[src/rtl/regfile_mp_sb.sv]
// Multi-port register file: NREAD combinational read ports, two prioritised write
// ports with enable-qualified write-through, and a per-register pending scoreboard.
module regfile_mp_sb #(
    parameter int          DATA_W  = 32,
    parameter int          ADDR_W  = 5,
    parameter int          NREAD   = 2,
    parameter int          SP_IDX  = 29,
    parameter logic [31:0] SP_INIT = 32'h0000fffc
) (
    input  logic                      clk,
    input  logic                      reset,
    input  logic [NREAD*ADDR_W-1:0]   rd_addr,
    output logic [NREAD*DATA_W-1:0]   rd_data,
    output logic [NREAD-1:0]          rd_ready,
    input  logic                      we0,
    input  logic [ADDR_W-1:0]         waddr0,
    input  logic [DATA_W-1:0]         wdata0,
    input  logic                      we1,
    input  logic [ADDR_W-1:0]         waddr1,
    input  logic [DATA_W-1:0]         wdata1,
    input  logic                      pend_set,
    input  logic [ADDR_W-1:0]         pend_addr,
    input  logic                      flush,
    output logic [ADDR_W:0]           pend_cnt,
    output logic                      pend_full
);

    localparam int DEPTH = 1 << ADDR_W;
    localparam int CNT_W = ADDR_W + 1;

    logic [DATA_W-1:0] regs_q [DEPTH];
    logic [DATA_W-1:0] regs_d [DEPTH];
    logic [DEPTH-1:0]  pend_q, pend_d;
    logic [CNT_W-1:0]  pend_cnt_q, pend_cnt_d;

    logic eff0, eff1, set_eff;
    logic set_new, clr0, clr1;

    // Index 0 is hardwired to zero, so writes and pending marks aimed at it are dropped.
    assign eff0    = we0 && (waddr0 != '0);
    assign eff1    = we1 && (waddr1 != '0);
    assign set_eff = pend_set && (pend_addr != '0);

    // Storage next-state: port 1 is applied last so it wins a same-index collision.
    always_comb begin
        regs_d = regs_q;
        if (eff0) regs_d[waddr0] = wdata0;
        if (eff1) regs_d[waddr1] = wdata1;
    end

    always_comb begin
        pend_d = pend_q;
        if (eff0)    pend_d[waddr0]    = 1'b0;
        if (eff1)    pend_d[waddr1]    = 1'b0;
        if (set_eff) pend_d[pend_addr] = 1'b1;
        if (flush)   pend_d            = '0;
    end

    // Counter deltas mirror the bit update so the count always equals popcount(pend_q);
    // a clear hidden by a same-index set, or by the other port's clear, is not counted.
    assign set_new = set_eff && !pend_q[pend_addr];
    assign clr1    = eff1 && pend_q[waddr1] && !(set_eff && (pend_addr == waddr1));
    assign clr0    = eff0 && pend_q[waddr0] && !(set_eff && (pend_addr == waddr0))
                     && !(eff1 && (waddr1 == waddr0));

    always_comb begin
        if (flush) begin
            pend_cnt_d = '0;
        end else begin
            pend_cnt_d = pend_cnt_q + CNT_W'(set_new) - CNT_W'(clr0) - CNT_W'(clr1);
        end
    end

    always_ff @(posedge clk or posedge reset) begin
        if (reset) begin
            // NOTE: the register array is architectural state (SP has a defined reset
            // value), so every entry is reset rather than left to power-up contents.
            for (int i = 0; i < DEPTH; i++) begin
                regs_q[i] <= (i == SP_IDX) ? DATA_W'(SP_INIT) : '0;
            end
            pend_q     <= '0;
            pend_cnt_q <= '0;
        end else begin
            // NOTE: non-blocking assignments so every flop samples pre-edge values.
            regs_q     <= regs_d;
            pend_q     <= pend_d;
            pend_cnt_q <= pend_cnt_d;
        end
    end

    assign pend_cnt  = pend_cnt_q;
    assign pend_full = (pend_cnt_q == CNT_W'(DEPTH - 1));

    // Read ports: forwarding requires an effective write, never an address match alone.
    logic [ADDR_W-1:0] ra;
    always_comb begin
        // NOTE: defaults before the loop keep these purely combinational (no latches).
        rd_data  = '0;
        rd_ready = '0;
        ra       = '0;
        for (int i = 0; i < NREAD; i++) begin
            ra = rd_addr[i*ADDR_W +: ADDR_W];
            if (ra == '0) begin
                rd_data[i*DATA_W +: DATA_W] = '0;
                rd_ready[i]                 = 1'b1;
            end else if (eff1 && (waddr1 == ra)) begin
                rd_data[i*DATA_W +: DATA_W] = wdata1;
                rd_ready[i]                 = 1'b1;
            end else if (eff0 && (waddr0 == ra)) begin
                rd_data[i*DATA_W +: DATA_W] = wdata0;
                rd_ready[i]                 = 1'b1;
            end else begin
                rd_data[i*DATA_W +: DATA_W] = regs_q[ra];
                rd_ready[i]                 = !pend_q[ra];
            end
        end
    end

endmodule

[config.mk]
export PLATFORM = ihp-sg13g2
export DESIGN_NAME = regfile_mp_sb
export DESIGN_NICKNAME = d
export VERILOG_FILES = /design/src/rtl/regfile_mp_sb.sv
export SDC_FILE = /design/constraint.sdc
export NUM_CORES = 2
export LEC_CHECK = 0
export BUFFER_PORTS_ARGS = -buffer_cell sg13g2_buf_1
export CAP_MARGIN = 20
export CORE_MARGIN = 20
export CORE_UTILIZATION = 30
export DETAILED_ROUTE_END_ITERATION = 12
export PLACE_DENSITY_LB_ADDON = 0.25
export SLEW_MARGIN = 20
export SYNTH_ARGS = -nofsm -noshare
export SYNTH_HDL_FRONTEND = slang
export SYNTH_SLANG_ARGS = --single-unit
[constraint.sdc]
create_clock -name clk -period 30.6 [get_ports clk]
set_input_delay 1.53 -clock clk [delete_from_list [all_inputs] [get_ports clk]]
set_output_delay 1.53 -clock clk [all_outputs]
set_load 0.1 [all_outputs]
# Word-level counts from Yosys, hierarchy flattened
# Cells that the tools add are included.
# word_totals
in_bits	95
reg_bits	1062
elab_cells	147
out_inout_bits	73
# op_classes
n_reduce_logical	32
bitwise	9
eq_ne	8
n_lt_le_gt_ge	14
n_addsub	3
muxes	47
# ops
cell	n
bitwise mux 1024 bit	2
two-way mux 1024 bit	2
two-way mux 32 bit	16
binary-select mux 32 bit (select 5 bit)	2
demux 32 bit (select 5 bit)	2
bitwise AND 32 bit	2
inverter 32 bit	2
== test 5 bit	7
bitwise OR 32 bit	1
< comparator 5 x 6 -> 1 bit, second input constant	5
binary-select mux 1 bit (select 5 bit)	5
greater-or-equal comparator 6 bit, second input constant	4
inverter 5 -> 6 bit	4
logical AND 1 bit	21
demux 1 bit (select 5 bit)	3
greater-or-equal comparator 5 x 1 -> 1 bit, second input constant	3
nonzero test 5 bit	3
two-way mux 1 bit	14
< comparator 6 x 1 -> 1 bit, second input constant	2
subtractor 6 x 1 -> 6 bit	2
logical NOT 5 bit	2
adder 6 x 1 -> 6 bit	1
== test 6 x 5 -> 1 bit, second input constant	1
logical NOT 1 bit	6
two-way mux 6 bit	1

# Logic depth before layout (Yosys ltp)
# depth
ltp_word	12
depth_mapped	14
mapped_depth_nobuf	9

# Worst setup path after synthesis
# Ideal clock, no wire load.
# synth_timing
path_kind	input to output
from	input port rd_addr[0]
to	output port rd_data[4]
required_time_ps	29070
n_path_buf	5
path_stages	9
t_arrival_ps	3407
slack_ps	25663
cell_sequence	buf_2 buf_4 buf_4 buf_4 buf_4 mux2_1 mux4_1 nor4_1 nor3_1
# synth_via
elab_chain_len	7
# synth_lines
item	line_no	rtl
from (decl)	12	input logic [NREAD*ADDR_W-1:0] rd_addr,
inverter 5 -> 6 bit (implied by the code)	113	rd_data[i*DATA_W +: DATA_W] = regs_q[ra];
binary-select mux 32 bit (select 5 bit)	113	
two-way mux 32 bit (implied by the code) (2 in series)	113	
two-way mux 32 bit	109	end else if (eff0 && (waddr0 == ra)) begin
two-way mux 32 bit	106	end else if (eff1 && (waddr1 == ra)) begin
two-way mux 32 bit *	103	if (ra == '0) begin
to (decl)	13	output logic [NREAD*DATA_W-1:0] rd_data,
# Every way passes the cells marked *; elsewhere a longest branch is shown, timed or not. The select of a mux whose other input is x is not followed.

# Worst setup path in the final report
# layout_timing
from	input port rd_addr[7]
to	output port rd_data[48]
# The elaborated chain is that of the path after synthesis.

==> metrics.md <==
| Metric | Value |
|---|---|
| Initial antenna violation count | 15 |
| Synth Register Bits | between 1,000 and 1,500 |
| Cell Rows | between 150 and 200 |
| Final nets | 8,473 |
| Most frequent CP cell | buf_1 |
| Total gr overflow | 0 |
| Top post-synthesis cells by area | dfrbpq_1 (39%), mux4_1 (16%), a21oi_1 (8.9%), nor2b_1 (7.3%), o21ai_1 (6.5%) |
| Boundary pin count | 168 |
| Power density over the cells | ~34 nW/um2 |
| DR pass1 iterations | 8 |
| Port buffer count | 167 |
| Post-synthesis cell type count | 39 |
| WL Metal4 | 26.27 mm |
| Leak | 18,670 nW |
| Critical Path Start Type | primary input |
| Core ar. | 424,700 um2 |
| Via/cell ratio | ~7.7 |
| Synth Net Count | between 7,000 and 8,000 |
| Most frequent cell after synthesis | a21oi_1 |
| Cell-internal power | 3.552 mW |
| Max-fanout violation count | 2 |
| Share of cells above drive strength 1 | under 10% |
| Metal2 Wirelength | 205.6 mm |
| Clk buf depth | 4 |
| Synth Cell Area | between 100,000 and 150,000 um2 |
| CP bufs+invs | 11 |
| Worst-Skew Late Latency | 0.44 ns |
| Clock Skews | 0.004081 ns |
| Initial core utilization | between 30 and 40% |
| Dpl cell area | around 130,000 um2 |
| CP Cell Sequence | buf_1 -> buf_1 -> buf_1 -> buf_1 -> buf_1 -> buf_1 -> buf_1 -> buf_1 -> buf_1 -> buf_1 -> mux4_1 -> mux4_1 -> nand2b_1 -> o21ai_1 -> o21ai_1 -> mux2_1 -> buf_1 |
| DRC Markers | 0 |
| Die H | between 600 and 700 um |
| Clock Pin Slew Worst Setup and Hold Paths | 0.02 ns |
| Status | finished with violations |
| WL/cell | 50.00 um |
| Sw Pwr | between 1 and 1.5 mW |
| Req. time, crit path | about 29 ns |
| Combinational Power Share | approximately a fifth |
| Tap cells | 0 |
| Failing checks | max-fanout violations |
| DP Wirelength | between 300 and 400 mm |
| Class of the most critical hold timing path | flip-flop to flip-flop |
| Final core occ | between 30% and 40% |
| CTS buffer count | 178 |
| Fin Hold WS | ~0.38 ns |
| Worst slew margin | about three fifths |
| Slew @ Worst Pin | between 0.9 and 1 ns |
| Number of DRC markers in iteration 0 | roughly 5,100 |
| DRT Wirelength | roughly 420 mm |
| Commonest cells in the netlist | a21oi_1 (1,251), nor2b_1 (1,033), dfrbpq_1 (1,030) |
| Register area share after synthesis | 39.36% |
| Sequential share of power | around half |
| Maximum fanout along the worst path | 8 |
| H-tree Lvls | 5 |
| Metal3 routed WL | 185.6 mm |
| # Post-CTS Setup Buffers | 0 |
| Total power | roughly 4.7 mW |
| Sink Count | between 1,000 and 1,500 |
| Post-route cell area | approximately 140,000 um2 |
| Final setup vio count | 0 |
| Fin crit share | a little under a quarter |
| Pin count of the biggest net entering global routing | 17 |
| Area growth, synth to finish | 7.240% |
| Max Fclk | between 100 and 150 MHz |
| CTS resizes | 0 |
| Critical path arrival | 5.76 ns |
| Final worst path period need | approximately 7.3 ns |
| Max Slew Vio Count | 0 |
| Die Area | 481,200 um2 |
| CTS tree | built |
| RSZ-0062 raised after global routing | no |
| Largest area contributor in the netlist | dfrbpq_1 |
| Syn Inst Count | approximately 7,700 |
| FILL cells | ~28,000 |
| Crit Path Class | primary input to primary output |
| Cell family with most CP delay | buffers and inverters |
| CP max stage cell | buf_1 |
| Worst vdd ir | roughly 1.9 mV |
| Global-route usage over all layers | around 11% |
| Clk pwr share | 28.6% |
| Yosys top cell area share | 39.36% |
| Die span in x | between 600 and 700 um |
| Antenna Violating Nets Remaining | 0 |
| Hold Violations, Final | 0 |
| CTS Root Cell | buf_16 |
| Top FF cell, synth | dfrbpq_1 |
| CP peak stage delay | around 0.38 ns |
| Via Count | 64,535 |
| GP Congestion | around 0.51 |
| Setup tns final | 0 ns |
| First-pass GRT wire length | approximately 570 mm |
| Vias in the first global route | roughly 61,000 |
| CP endpoint kind | primary output |
| Synth Warn # | 1 |
| Max-Cap Viols | 0 |
| Switching share of power | a little under a quarter |
| Mean post-synth cell area | 16.63 um2 |
| Post-cts hold buffer count | 0 |
-- per-stage QoR --
step	setup slack, ns	std cells
finish	23.31	8384
global route	23.12	8378
CTS	23.31	8378
detailed placement	23.31	8198
global placement	23.43	8198
floorplan	11.62	7708
-- routing by layer --
| layer | up-vias | GRT usage [%] | share of wire [%] |
|---|---|---|---|
| Metal3 | 2600 | 17.38 | 44 |
| Metal2 | 32123 | 25.62 | 49 |
| Metal1 | 29705 | - | - |
| Metal5 | - | 0.07909 | 0.41 |
| Metal4 | 107 | 0.8554 | 6.3 |
-- path summary, 6_finish.rpt --
check	start	endpoint	slack, ns	cells after the start
max in group asynchronous	reset	regs_q[820]	26.03	13
worst max register to register	pend_q[17]	pend_cnt[5]	28.70	9
worst max-delay path	rd_addr[7]	rd_data[48]	23.31	17
worst min-delay path	pend_q[0]	pend_q[0]	0.38	1
worst min register to register	pend_q[0]	pend_q[0]	0.38	1
min in group asynchronous	reset	regs_q[421]	1.47	2
-- cell usage in the layout (no fill, tap or decap) --
| master | netlist | routed |
|---|---|---|
| o21ai_1 | 921 | 921 |
| dfrbpq_1 | 1030 | 1030 |
| a22oi_1 | 53 | 53 |
| buf_16 | 9 | 179 |
| nand3b_1 | 11 | 11 |
| and4_1 | 3 | 3 |
| nor3_2 | 4 | 4 |
| nand2_1 | 907 | 907 |
| nand3_1 | 34 | 34 |
| mux4_1 | 552 | 552 |
| xor2_1 | 15 | 15 |
| nor2_1 | 319 | 319 |
| and2_1 | 9 | 9 |
| nor2b_2 | 3 | 3 |
| xnor2_1 | 23 | 23 |
| a21o_1 | 4 | 4 |
| nor4_2 | 4 | 4 |
| nor4_1 | 10 | 10 |
| nand2b_2 | 1 | 1 |
| a221oi_1 | 48 | 48 |
| nor2_2 | 2 | 2 |
| inv_1 | 71 | 71 |
| nand2_2 | 1 | 1 |
| nor2b_1 | 1033 | 1033 |
| inv_2 | 0 | 1 |
| antennanp | 0 | 6 |
| a21oi_2 | 1 | 1 |
| and3_1 | 8 | 8 |
| mux2_1 | 246 | 246 |
| nor3_1 | 28 | 28 |
| nand2b_1 | 43 | 43 |
| and3_2 | 1 | 1 |
| or4_1 | 3 | 3 |
| a21oi_1 | 1251 | 1251 |
| or2_1 | 10 | 10 |
| nand4_1 | 10 | 10 |
| or3_1 | 2 | 2 |
| buf_1 | 415 | 1537 |
-- area by class of cell --
type | instances | area (um2) | share of cell area, %
Multi-Input combinational cell | 5560 | 67310 | 48.96
Inverter | 71 | 386.5 | 0.2811
Timing Repair Buffer | 1537 | 11150 | 8.115
Clock inverter | 1 | 7.258 | 0.005280
Clock buffer | 179 | 8119 | 5.907
Antenna cell | 6 | 32.66 | 0.02376
Sequential cell | 1030 | 50460 | 36.71
-- power by group through the flow --
| stage | sequential, mW | clock (mW) | combinational [mW] |
|---|---|---|---|
| floorplan | 2.47 | 0 | 0.740 |
| global placement | 2.43 | 0 | 0.903 |
| detailed placement | 2.43 | 0 | 0.915 |
| CTS | 2.42 | 1.32 | 0.919 |
| global route | 2.44 | 1.37 | 0.997 |
| finish | 2.42 | 1.34 | 0.928 |
-- sequential cells by signal (all words and copies together) (netlist names) --
register / count
pend_cnt: 6
pend_q: 32
regs_q: 992
-- cells by family (layout without fill, tap and decap cells) --
| kind of cell | count (synthesis) | after routing | synth area share [%] |
|---|---|---|---|
| and+or+nand+nor | 2446 | 2446 | 15.77 |
| AOI/OAI and AO/OA | 2278 | 2278 | 16.42 |
| buffers and inverters | 1118 | 1788 | 8.129 |
| DFF | 1030 | 1030 | 39.36 |
| muxes | 798 | 798 | 19.89 |
| xor gates and xnor gates | 38 | 38 | 0.4303 |
| other | 0 | 6 | 0 |
-- worst reg2reg max path, delay by kind of cell, from the launching register on --
family           cells  stage delay, ns
multiplexers         2            0.31
AO/OA/AOI/OAI        3            0.51
AND/OR/NAND/NOR      4            0.72
flip-flops           1            0.26
Note: power is estimated with default switching activity, not from simulation.
